`src/rtl/mmio_if.sv`:
```
// Core-side M-stage access bus plus the UART TX/RX handshakes for mmio_ctrl.
interface mmio_if #(
    parameter int XLEN = 32
);
    logic [XLEN-1:0] mem_adrM;
    logic [XLEN-1:0] mem_wdataM;
    logic [3:0]      wea;
    logic            mem_reM;
    logic            instr_valid;
    logic [XLEN-1:0] io_rdata;
    logic            io_hit;
    logic [7:0]      uart_tx_data;
    logic            uart_tx_valid;
    logic            uart_tx_ready;
    logic [7:0]      uart_rx_data;
    logic            uart_rx_valid;
    logic            uart_rx_ready;

    // Core + UART side: drives accesses and handshakes, observes read data.
    modport master (
        output mem_adrM, mem_wdataM, wea, mem_reM, instr_valid,
        output uart_tx_ready, uart_rx_data, uart_rx_valid,
        input  io_rdata, io_hit, uart_tx_data, uart_tx_valid, uart_rx_ready
    );

    // Controller side.
    modport slave (
        input  mem_adrM, mem_wdataM, wea, mem_reM, instr_valid,
        input  uart_tx_ready, uart_rx_data, uart_rx_valid,
        output io_rdata, io_hit, uart_tx_data, uart_tx_valid, uart_rx_ready
    );
endinterface

```
`src/rtl/mmio_ctrl.sv`:
```
// Memory-mapped I/O controller: UART TX FIFO, UART RX holding register,
// cycle / retired-instruction counters, and a 1-cycle registered read path
// aligned with the data-memory writeback.
module mmio_ctrl #(
    parameter int         XLEN        = 32,
    parameter int         TX_DEPTH    = 4,
    parameter logic [3:0] IO_BASE_NIB = 4'h8
) (
    input logic   clk,
    input logic   rst,
    mmio_if.slave bus
);
    localparam int PW = $clog2(TX_DEPTH);

    localparam logic [7:0] OFF_CTRL   = 8'h00;
    localparam logic [7:0] OFF_RXDATA = 8'h04;
    localparam logic [7:0] OFF_TXDATA = 8'h08;
    localparam logic [7:0] OFF_CYCLE  = 8'h10;
    localparam logic [7:0] OFF_INSTR  = 8'h14;
    localparam logic [7:0] OFF_CNTRST = 8'h18;

    logic [7:0]      txMem [TX_DEPTH];
    logic [PW:0]     txWrPtr, txRdPtr;
    logic            txFull, txEmpty, txOverflow;
    logic            txPush, txDrop, txPop;
    logic            rxFull, rxCap, rxPop;
    logic [7:0]      rxByte;
    logic [31:0]     cycleCnt, instrCnt;
    logic            ioSel, ioLoad, ioStore, cntClr;
    logic [7:0]      offset;
    logic [XLEN-1:0] rdNext;
    logic            unusedBits;

    // Only the top nibble selects I/O space and the low byte picks the register.
    assign unusedBits = ^{bus.mem_adrM[27:8], bus.mem_wdataM[XLEN-1:8]};

    assign ioSel   = (bus.mem_adrM[31:28] == IO_BASE_NIB);
    assign offset  = bus.mem_adrM[7:0];
    assign ioLoad  = bus.mem_reM && ioSel;
    assign ioStore = (|bus.wea) && ioSel;

    // Pointers carry one extra wrap bit so full and empty are distinguishable.
    assign txEmpty = (txWrPtr == txRdPtr);
    assign txFull  = (txWrPtr[PW] != txRdPtr[PW]) &&
                     (txWrPtr[PW-1:0] == txRdPtr[PW-1:0]);
    assign txPop   = !txEmpty && bus.uart_tx_ready;
    // Full is judged on pre-edge state: a same-cycle pop does not make room.
    assign txPush  = ioStore && (offset == OFF_TXDATA) && !txFull;
    assign txDrop  = ioStore && (offset == OFF_TXDATA) && txFull;

    assign rxCap   = bus.uart_rx_valid && !rxFull;
    assign rxPop   = ioLoad && (offset == OFF_RXDATA) && rxFull;
    assign cntClr  = ioStore && (offset == OFF_CNTRST);

    assign bus.uart_tx_valid = !txEmpty;
    assign bus.uart_tx_data  = txEmpty ? 8'h00 : txMem[txRdPtr[PW-1:0]];
    assign bus.uart_rx_ready = !rxFull;

    // FIFO storage; contents are don't-care once the pointers say empty.
    always_ff @(posedge clk) begin
        if (txPush) txMem[txWrPtr[PW-1:0]] <= bus.mem_wdataM[7:0];
    end

    // FIFO pointers and the sticky overflow flag (cleared by any CTRL store).
    always_ff @(posedge clk or posedge rst) begin
        if (rst) begin
            txWrPtr    <= '0;
            txRdPtr    <= '0;
            txOverflow <= 1'b0;
        end else begin
            if (txPush) txWrPtr <= txWrPtr + 1'b1;
            if (txPop)  txRdPtr <= txRdPtr + 1'b1;
            if (txDrop)
                txOverflow <= 1'b1;
            else if (ioStore && (offset == OFF_CTRL))
                txOverflow <= 1'b0;
        end
    end

    // RX holding register: capture only while empty, a load of RX_DATA empties it.
    always_ff @(posedge clk or posedge rst) begin
        if (rst) begin
            rxFull <= 1'b0;
            rxByte <= 8'h00;
        end else if (rxCap) begin
            rxFull <= 1'b1;
            rxByte <= bus.uart_rx_data;
        end else if (rxPop) begin
            rxFull <= 1'b0;
        end
    end

    // Free-running counters; a CNT_RST store beats that cycle's increment.
    always_ff @(posedge clk or posedge rst) begin
        if (rst) begin
            cycleCnt <= '0;
            instrCnt <= '0;
        end else if (cntClr) begin
            cycleCnt <= '0;
            instrCnt <= '0;
        end else begin
            cycleCnt <= cycleCnt + 32'd1;
            if (bus.instr_valid) instrCnt <= instrCnt + 32'd1;
        end
    end

    // Read mux over pre-edge state; unmapped offsets read as zero.
    always_comb begin
        rdNext = '0;
        case (offset)
            OFF_CTRL:   rdNext = XLEN'({txOverflow, rxFull, !txFull});
            OFF_RXDATA: rdNext = XLEN'(rxByte);
            OFF_CYCLE:  rdNext = XLEN'(cycleCnt);
            OFF_INSTR:  rdNext = XLEN'(instrCnt);
            default:    rdNext = '0;
        endcase
    end

    // Writeback-stage read register and mux select.
    always_ff @(posedge clk or posedge rst) begin
        if (rst) begin
            bus.io_rdata <= '0;
            bus.io_hit   <= 1'b0;
        end else begin
            bus.io_rdata <= ioLoad ? rdNext : '0;
            bus.io_hit   <= ioLoad;
        end
    end
endmodule

```
`src/flat_wrapper.sv`:
```
// flat-port wrapper written by rule: the top's interface ports become plain ports
module mmio_ctrl_flat 
#(
    parameter int         XLEN        = 32,
    parameter int         TX_DEPTH    = 4,
    parameter logic [3:0] IO_BASE_NIB = 4'h8
)
  (clk, rst, bus_mem_adrM, bus_mem_wdataM, bus_wea, bus_mem_reM, bus_instr_valid, bus_uart_tx_ready, bus_uart_rx_data, bus_uart_rx_valid, bus_io_rdata, bus_io_hit, bus_uart_tx_data, bus_uart_tx_valid, bus_uart_rx_ready);
  mmio_if #(.XLEN(XLEN)) bus_i ();
  input logic clk;
  input logic rst;
  input wire logic [$bits(bus_i.mem_adrM)-1:0] bus_mem_adrM;
  input wire logic [$bits(bus_i.mem_wdataM)-1:0] bus_mem_wdataM;
  input wire logic [$bits(bus_i.wea)-1:0] bus_wea;
  input wire logic [$bits(bus_i.mem_reM)-1:0] bus_mem_reM;
  input wire logic [$bits(bus_i.instr_valid)-1:0] bus_instr_valid;
  input wire logic [$bits(bus_i.uart_tx_ready)-1:0] bus_uart_tx_ready;
  input wire logic [$bits(bus_i.uart_rx_data)-1:0] bus_uart_rx_data;
  input wire logic [$bits(bus_i.uart_rx_valid)-1:0] bus_uart_rx_valid;
  output wire logic [$bits(bus_i.io_rdata)-1:0] bus_io_rdata;
  output wire logic [$bits(bus_i.io_hit)-1:0] bus_io_hit;
  output wire logic [$bits(bus_i.uart_tx_data)-1:0] bus_uart_tx_data;
  output wire logic [$bits(bus_i.uart_tx_valid)-1:0] bus_uart_tx_valid;
  output wire logic [$bits(bus_i.uart_rx_ready)-1:0] bus_uart_rx_ready;
  assign bus_i.mem_adrM = bus_mem_adrM;
  assign bus_i.mem_wdataM = bus_mem_wdataM;
  assign bus_i.wea = bus_wea;
  assign bus_i.mem_reM = bus_mem_reM;
  assign bus_i.instr_valid = bus_instr_valid;
  assign bus_i.uart_tx_ready = bus_uart_tx_ready;
  assign bus_i.uart_rx_data = bus_uart_rx_data;
  assign bus_i.uart_rx_valid = bus_uart_rx_valid;
  assign bus_io_rdata = bus_i.io_rdata;
  assign bus_io_hit = bus_i.io_hit;
  assign bus_uart_tx_data = bus_i.uart_tx_data;
  assign bus_uart_tx_valid = bus_i.uart_tx_valid;
  assign bus_uart_rx_ready = bus_i.uart_rx_ready;
  mmio_ctrl #(.XLEN(XLEN), .TX_DEPTH(TX_DEPTH), .IO_BASE_NIB(IO_BASE_NIB)) u_core (.clk(clk), .rst(rst), .bus(bus_i));
endmodule
```
`config.mk`:
```
export PLATFORM = ihp-sg13g2
export DESIGN_NAME = mmio_ctrl_flat
export DESIGN_NICKNAME = d
export VERILOG_FILES = /design/src/rtl/mmio_if.sv /design/src/rtl/mmio_ctrl.sv /design/src/flat_wrapper.sv
export SDC_FILE = /design/constraint.sdc
export NUM_CORES = 1
export LEC_CHECK = 0
export BUFFER_PORTS_ARGS = -buffer_cell sg13g2_buf_2
export CAP_MARGIN = 20
export CORE_ASPECT_RATIO = 1.1
export CORE_MARGIN = 25
export CORE_UTILIZATION = 30
export CTS_CLUSTER_SIZE = 6
export DETAILED_ROUTE_END_ITERATION = 7
export HOLD_SLACK_MARGIN = 0.02
export PLACE_DENSITY = 0.62
export SYNTH_ARGS = -nofsm -noshare
export SYNTH_HDL_FRONTEND = slang
export SYNTH_SLANG_ARGS = --single-unit
```
`constraint.sdc`:
```
create_clock -name clk -period 2.2 [get_ports clk]
set_input_delay 0.11 -clock clk [delete_from_list [all_inputs] [get_ports clk]]
set_output_delay 0.11 -clock clk [all_outputs]
set_load 0.02 [all_outputs]
```
==> impl_metrics.toml, run 1 <==
[outcome]
status = "finished with violations"
violations = "fanout limit"

[grt]
grt_pass1_wl_um = 35900
grt_max_degree = 17
grt_pass1_vias = 5129
grt.overflow.total = 0
antenna_found_initial = 0
grt.total_usage_pct = 4.89

[finish]
nNetsFinal = 903
utilization_pct = 37.6
diodes = 0
area_growth_pct = 23.8
fill_cells = 2555
finalInstanceArea_um2 = 15400
drive_above_1_share_pct = 16.3

[die]
rows = 56
start_util_pct = 30.3
nWellTaps = 0
die_y_um = 263
pin_count = 125
die_x_um = 244
die_area_um2 = 64300
core_um2 = 40900

[clock_tree]
cts_resized = 0
hold_buffers = 24
insertion_delay_ns = 0.37
htree_num_levels = 5
cts_tree = "built"
cts_root_buffer = "buf_8"
clkTransAtPathRegs_ns = 0.02
cts.path.max_buffers = 3
cts_setup_buffers = 0
cts_sinks = 145
numCtsBuffers = 49

[synthesis]
synth_top_cell_by_area = "dfrbpq_1"
ys_seq_area_share_pct = 57.2
yosysMostFrequentCell = "dfrbpq_1"
avgSynthCellArea_um2 = 19.9
synthTopCellsByArea = "dfrbpq_1 57%, mux2_1 7.0%, nor2_1 6.1%"
ys_types = 31
synth_top_area_share_pct = 57.2
synth_common_cells = "145 x dfrbpq_1, 104 x nor2_1, 48 x mux2_1"
synthCells = 625
syn-cell-area_um2 = 12400
ys_ff_latch = 145
ys.flop_type = "dfrbpq_1"
ys_warn_count = 1

[route]
drc = 0
dr.pass1.iters = 4
wl_metal3_um = 10100
wl_um = 23200
drt-initial-drc-count = 271
highest_layer = "Metal5"
wl_metal4_um = 196
vias = 4861
drtAntennaViolNets = 0
routed_via_density = 5.83
wl_per_cell_um = 27.9
wirelength_metal2_um = 12900

[power_and_ir_drop]
finalPower_mw = 7.72
p_leak_nw = 1690
vdd_ir_drop_max_mv = 10.1
power_density_nw_per_um2 = 502

[timing]
slew_violations = 0
fin_skew_ns = 0.00762
layout_min_cycle_time_ns = 1.63
relSlewSlack_pct = 80.4
worst_pin_slew_ns = 0.490
drv_fanout = 1
fin_crit_sh_pct = 74.1
setup_slack_ns = 0.569
rsz0062_at_grt = "false"
hold_violations = 0
fmax_mhz = 613
setup_viol_count_final = 0
tns_ns = 0

[setup_path]
reg2reg_from = "u_core.txWrPtr[0]"
cp-start-kind = "flop"
end_kind = "output pin"
worstPathArrival_ns = 1.52
worstSetupEndpoint = "bus_uart_tx_data[2]"
r2r-end = "u_core.txMem[3][3]"
critPathRequiredTime_ns = 2.09
critPathKind = "flop to output pin"
reg2regPathDepth = 6
worstSetupStartpoint = "u_core.txRdPtr[0]"
path_max_fanout = 8
r2r_slack_ns = 0.64

[place]
portBuffers = 80
place_hpwl_um = 17100
gp_congestion = 0.508
place_area_um2 = 13400
place_ws_ns = 0.492

[job]
drv_cap = 0

[hold_path]
hp-class = "input pin to flop"
-- logic make-up after synthesis --
| logic type | after synthesis | synth area share (%) |
|---|---|---|
| AND/OR/NAND/NOR | 246 | 17.6 |
| flip-flops | 145 | 57.2 |
| XOR/XNOR | 68 | 7.95 |
| buffers and inverters | 63 | 3.89 |
| multiplexers | 56 | 9.46 |
| AO/OA/AOI/OAI | 46 | 3.85 |
| other | 1 | 0.0584 |
-- final cells by class --
cell class	count	area, µm²	area share, %
clock buffer	49	1500	9.78
sequential	145	7100	46.2
multi-input combinational	416	4830	31.4
clock inverter	15	81.6	0.531
inverter	15	83.5	0.543
tie	32	232	1.51
timing repair buffer	162	1540	10.0
-- worst min path at each step --
stage	start	cells after the start	end
finish	bus_uart_rx_valid	3	u_core.rxByte[2]
global placement	u_core.txRdPtr[2]	1	u_core.txRdPtr[2]
floorplan	bus_mem_adrM[3]	2	u_core.txOverflow
detailed placement	u_core.txWrPtr[2]	1	u_core.txWrPtr[2]
global route	bus_uart_rx_valid	3	u_core.rxByte[1]
CTS	bus_uart_rx_valid	3	u_core.rxByte[2]
-- state kept, by name, indices dropped and copies added (netlist names) --
signal / count
u_core.txWrPtr: 3
u_core.cycleCnt: 32
u_core.instrCnt: 32
u_core.rxByte: 8
u_core.rxFull: 1
u_core.txOverflow: 1
u_core.bus.io_hit: 1
u_core.txMem: 32
u_core.bus.io_rdata: 32
u_core.txRdPtr: 3
-- where the power goes --
part	switching, mW	total, mW	internal (mW)
Sequential	0.138	3.98	3.85
Combinational	0.241	0.611	0.370
Clock	0.948	3.12	2.17
Total	1.33	7.72	6.39
-- cells in the final DEF, fill, tap and decap left out, types with 8 or more instances in the layout --
master / count
dfrbpq_1: 145
nor2_1: 104
buf_2: 82
buf_1: 56
mux2_1: 48
xor2_1: 44
buf_8: 33
a22oi_1: 32
tiehi: 32
nand4_1: 30
inv_1: 29
nand3_1: 25
xnor2_1: 24
dlygate4sd3_1: 24
and2_1: 22
nand2_1: 21
buf_16: 16
nor3_1: 12
a21oi_1: 10
and4_1: 8
mux4_1: 8
-- through the flow --
stage | hold WS [ns] | cells
detailed placement | 0.288 | 746
finish | 0.0537 | 834
global placement | 0.280 | 746
CTS | 0.0455 | 834
floorplan | 0.209 | 656
global route | 0.0311 | 834
-- routing by layer --
layer	global-route usage [%]	vias up
Metal1	-	2651
Metal4	0.0471	4
Metal2	12.2	2163
Metal3	7.72	43
Metal5	0	-
-- critical path, stage by stage (launching register included) --
cell and delay (ns):
dfrbpq_1 0.24, buf_1 0.39, mux4_1 0.34, and2_1 0.09, buf_2 0.09
No activity file was read; power rests on OpenSTA's default activity.
==> run 2, diff against run 1 <==
Clock period 2.2 ns to 1.45 ns, I/O delays scaled along.
==> impl_metrics.toml, run 2 (same netlist as run 1, synthesis figures left out) <==
[clock_tree]
cts_tree = "built"
numCtsBuffers = 49
insertion_delay_ns = 0.36
clkTransAtPathRegs_ns = 0.03
htree_num_levels = 5
cts.path.max_buffers = 3
cts_root_buffer = "buf_8"
cts_sinks = 145

[setup_path]
end_kind = "flop"
critPathKind = "flop to flop"
critPathRequiredTime_ns = 1.69
reg2reg_from = "u_core.cycleCnt[12]"
reg2regPathDepth = 8
cp-start-kind = "flop"
r2r_slack_ns = 0.1
worstPathArrival_ns = 1.59
path_max_fanout = 8
r2r-end = "u_core.cycleCnt[19]"

[place]
portBuffers = 80
place_ws_ns = 0.0218
placed_cells = 789
place_hpwl_um = 18000
gp_congestion = 0.513

[grt]
grt_pass1_wl_um = 36700
grt.total_usage_pct = 4.96
grt_max_degree = 17
grt.overflow.total = 0
antenna_found_initial = 0
grt_pass1_vias = 5306

[die]
die_area_um2 = 64300
core_um2 = 40900
nWellTaps = 0
die_y_um = 263
pin_count = 125
die_x_um = 244
rows = 56
start_util_pct = 30.3

[timing]
setup_slack_ns = 0.0965
worst_pin_slew_ns = 0.407
tns_ns = 0
relSlewSlack_pct = 83.8
fin_crit_sh_pct = 93.3
layout_min_cycle_time_ns = 1.35
hold_violations = 0
slew_violations = 0
drv_fanout = 1
setup_viol_count_final = 0
hold-worst-slack_ns = 0.0459
rsz0062_at_grt = "false"
fmax_mhz = 739
fin_skew_ns = 0.00541

[finish]
utilization_pct = 38.9
fill_cells = 2510
multi_input_area_um2 = 4830
nNetsFinal = 953
diodes = 0
ff_latch_area_um2 = 7110
final_cell_mix = "143 x dfrbpq_1, 104 x nor2_1, 95 x buf_2"
drive_above_1_share_pct = 18.3
area_growth_pct = 28.2
instances_no_fill = 884
final_common_cell = "dfrbpq_1"

[power_and_ir_drop]
vdd_ir_drop_max_mv = 10.8
p_leak_nw = 1670
power_density_nw_per_um2 = 745

[route]
wl_per_cell_um = 27.0
drc = 0
drtAntennaViolNets = 0
wl_um = 23900
vias = 5027
routed_via_density = 5.69
drt-initial-drc-count = 183
dr.pass1.iters = 5

[hold_path]
hp-class = "input pin to flop"
hp-start = "bus_mem_adrM[2]"
min_to = "u_core.bus.io_rdata[0]"
hold_depth = 4

[outcome]
violations = "fanout limit"
status = "finished with violations"

[job]
drv_cap = 0
## run 2: metrics by stage
step | instance area [µm²] | total power [mW]
4_1_cts | 15900 | 11.9
5_1_grt | 15900 | 12.2
3_3_place_gp | 13800 | 7.01
6_report | 15900 | 11.9
3_5_place_dp | 13800 | 7.03
2_1_floorplan | 12700 | 6.76
## run 2: final cells by class
cell class | count | area share, %
Sequential cell | 145 | 44.6
Multi-Input combinational cell | 416 | 30.3
Timing Repair Buffer | 212 | 13.1
Clock buffer | 49 | 9.44
Tie cell | 32 | 1.46
Inverter | 15 | 0.524
Clock inverter | 15 | 0.513
## run 2: worst max path at each step
stage / startpoint / slack [ns] / endpoint
after CTS: u_core.txRdPtr[1] / 0.009 / bus_uart_tx_data[5]
after detailed placement: bus_mem_adrM[6] / 0.02 / u_core.txMem[1][4]
after floorplan: rst / 0.18 / u_core.bus.io_hit
final: u_core.cycleCnt[12] / 0.1 / u_core.cycleCnt[19]
after global placement: bus_mem_adrM[6] / 0.03 / u_core.txMem[0][2]
after global routing: u_core.txWrPtr[0] / 0.008 / bus_uart_tx_data[4]
## run 2: layer usage
metal | vias up | track usage [%] | routed length [µm]
Metal3 | 68 | 7.77 | 10200
Metal1 | 2759 | - | -
Metal2 | 2200 | 12.5 | 13300
Metal4 | 0 | 0 | 376
Metal5 | - | 0 | 0
## run 2: power breakdown
part           switching, mW  internal (mW)
clock                   1.46           3.30
sequential             0.158           5.84
combinational          0.448          0.658
## run 2: worst max-delay path, stage by stage (launching register included)
cell	delay, ns
dfrbpq_1	0.20
nand4_1	0.22
nor4_2	0.18
buf_2	0.13
buf_4	0.11
buf_8	0.08
nand4_1	0.12
xor2_1	0.13
nor2_1	0.06
## run 2: what timing repair did
action                                  in CTS  in global routing
gates resized for setup                      3                  7
hold buffers                                27                  0
setup buffers                                1                  3
pin swaps                                    0                  1
endpoints found under the setup margin       9                 10
hold endpoints to repair                    53                  0
==> run 3, diff against run 2 <==
Settings changed: ABC_AREA set to 1, PLACE_DENSITY 0.62 to 0.63.
==> impl_metrics.toml, run 3 <==
[power_and_ir_drop]
internal_power_mw = 9.45
power_density_nw_per_um2 = 712
p_sw_mw = 2.14
p_leak_nw = 1480
p_seq_share_pct = 50.2
combPwrFrac_pct = 9.0
vdd_ir_drop_max_mv = 22.4
power_frac_clock_pct = 40.8
finalPower_mw = 11.6
power.share.switching_pct = 18.5

[route]
wl_um = 24200
vias = 5570
drc = 0
dr.pass1.iters = 4
drtAntennaViolNets = 0
drt-initial-drc-count = 200
wl_per_cell_um = 23.2
routed_via_density = 5.35

[timing]
setup_slack_ns = -0.586
fin_skew_ns = 0.0180
fmax_mhz = 491
drv_fanout = 1
slew_violations = 0
worst_pin_slew_ns = 0.254
hold_violations = 0
relSlewSlack_pct = 89.9
layout_min_cycle_time_ns = 2.04
rsz0062_at_grt = "true"
fin_crit_sh_pct = 140
setup_viol_count_final = 23

[synthesis]
synthCells = 681
synth_common_cells = "145 x dfrbpq_1, 111 x nor2_1, 81 x inv_1"
ys_ff_latch = 145
ys.flop_type = "dfrbpq_1"
synth_top_cell_by_area = "dfrbpq_1"
ys_seq_area_share_pct = 61.1
avgSynthCellArea_um2 = 17.1
yosysMostFrequentCell = "dfrbpq_1"
syn-cell-area_um2 = 11600
synth_top_area_share_pct = 61.1
synthTopCellsByArea = "dfrbpq_1 61%, nor2_1 6.9%, nor3_1 4.4%"
ys_warn_count = 1
ys_types = 28

[grt]
grt.total_usage_pct = 5.34
grt_pass1_wl_um = 38200
grt_pass1_vias = 5961
antenna_found_initial = 0
grt.overflow.total = 0
grt_max_degree = 17

[hold_path]
hold_depth = 6
hp-class = "input pin to flop"

[clock_tree]
numCtsBuffers = 49
htree_num_levels = 5
cts_sinks = 145
clkTransAtPathRegs_ns = 0.03
cts.path.max_buffers = 3
insertion_delay_ns = 0.38
cts_tree = "built"
cts_root_buffer = "buf_8"

[setup_path]
reg2regPathDepth = 16
critPathKind = "flop to flop"
cp-start-kind = "flop"
critPathRequiredTime_ns = 1.69
path_max_fanout = 4
worstPathArrival_ns = 2.28
end_kind = "flop"

[die]
rows = 54
nWellTaps = 0
core_um2 = 38200
die_x_um = 238
die_area_um2 = 61000
die_y_um = 256
start_util_pct = 30.4
pin_count = 125

[finish]
area_growth_pct = 40.0
nNetsFinal = 1110
finalInstanceArea_um2 = 16300
diodes = 0
final_cell_mix = "144 x buf_1, 137 x dfrbpq_1, 103 x buf_2"
drive_above_1_share_pct = 24.5
final_common_cell = "buf_1"

[place]
place_ws_ns = -0.615
place_area_um2 = 13900
portBuffers = 80
gp_congestion = 0.491
place_hpwl_um = 17800

[job]
drv_cap = 0

[outcome]
violations = "fanout limit, setup timing"
status = "finished with violations"
==> run 3: changes by cell type after synthesis, moves of 11 or more <==
cell / before / now
mux2_1: 48 / 8
xor2_1: 44 / 3
nor3_1: 12 / 56
a21oi_1: 10 / 31
nand2_1: 21 / 62
nand3_1: 25 / 12
xnor2_1: 24 / 5
inv_1: 15 / 81
o21ai_1: 3 / 43
and2_1: 22 / 7
buf_2: 11 / 0
nand4_1: 30 / 8
nor2b_1: 2 / 16
==> run 3: cells by family (layout without fill, tap and decap cells) <==
group | count (synthesis) | count (layout) | share of synthesized area (%)
AO/OA/AOI/OAI | 119 | 119 | 10.3
AND/OR/NAND/NOR | 292 | 292 | 20.8
XOR/XNOR | 8 | 8 | 0.999
buffers and inverters | 108 | 437 | 5.48
other | 1 | 32 | 0.0624
multiplexers | 8 | 8 | 1.25
flip-flops | 145 | 145 | 61.1
==> run 3: path summary, 6_finish.rpt <==
check	slack [ns]	end	start
hold / removal	0.06	u_core.instrCnt[2]	bus_instr_valid
setup / recovery	-0.59	u_core.cycleCnt[30]	u_core.cycleCnt[1]
setup reg to reg	-0.59	u_core.cycleCnt[30]	u_core.cycleCnt[1]
min in group asynchronous	0.35	u_core.cycleCnt[22]	rst
max in group asynchronous	0.64	u_core.txOverflow	rst
hold reg to reg	0.29	u_core.txMem[0][7]	u_core.txMem[0][7]
==> run 3: repair_timing <==
| action | CTS | global route |
|---|---|---|
| gates resized for setup | 26 | 44 |
| pin swaps | 13 | 16 |
| setup buffers | 56 | 19 |
| endpoints found under the setup margin | 26 | 38 |
| hold buffers | 23 | 0 |
| endpoints found under the hold margin | 51 | 0 |
==> run 3: worst max-delay path, cell delays in order, from the launching register on <==
cell,delay (ns)
dfrbpq_2,0.18
nand2_2,0.06
nor3_2,0.08
nand4_1,0.14
nor3_2,0.10
nand4_1,0.16
nor3_2,0.13
nand4_1,0.18
nor3_2,0.11
nand3_1,0.14
nor3_2,0.10
nand3_1,0.10
buf_4,0.10
nor3_2,0.11
buf_1,0.11
o21ai_1,0.06
nor2b_1,0.05
==> run 3: routing by layer <==
layer	track usage [%]	routed length [µm]	up-vias	share of wire [%]
Metal1	-	-	3066	-
Metal2	13.3	13500	2447	56
Metal3	8.58	10400	57	43
Metal4	0	310	0	1.3
Metal5	0	0	-	0
==> run 3: final cells by class <==
class	instances	area (µm²)
Tie cell	32	232
Timing Repair Buffer	291	2770
Clock buffer	49	1500
Multi-Input combinational cell	427	4100
Clock inverter	15	81.6
Fill cell	2341	21900
Sequential cell	145	7120
Inverter	82	477
==> run 3: through the flow <==
| step | hold WS, ns | util [%] | TNS (ns) | instances |
|---|---|---|---|---|
| after floorplan | 0.192 | - | -5.76 | 712 |
| after global placement | 0.266 | 36.4 | -6.82 | 931 |
| after detailed placement | 0.266 | 36.4 | -8.23 | 931 |
| after CTS | 0.0256 | 42.5 | -9.15 | 1059 |
| after global routing | 0.0382 | 42.6 | -12.00 | 1041 |
| final | 0.0612 | 42.6 | -7.01 | 1041 |
==> run 3: power by group through the flow <==
stage	Clock [mW]	Combinational [mW]	Sequential, mW
after global routing	5.00	1.16	5.84
final	4.73	1.04	5.82
after floorplan	0	0.532	5.88
after detailed placement	0	0.960	5.86
after CTS	4.79	1.02	5.82
after global placement	0	0.959	5.85
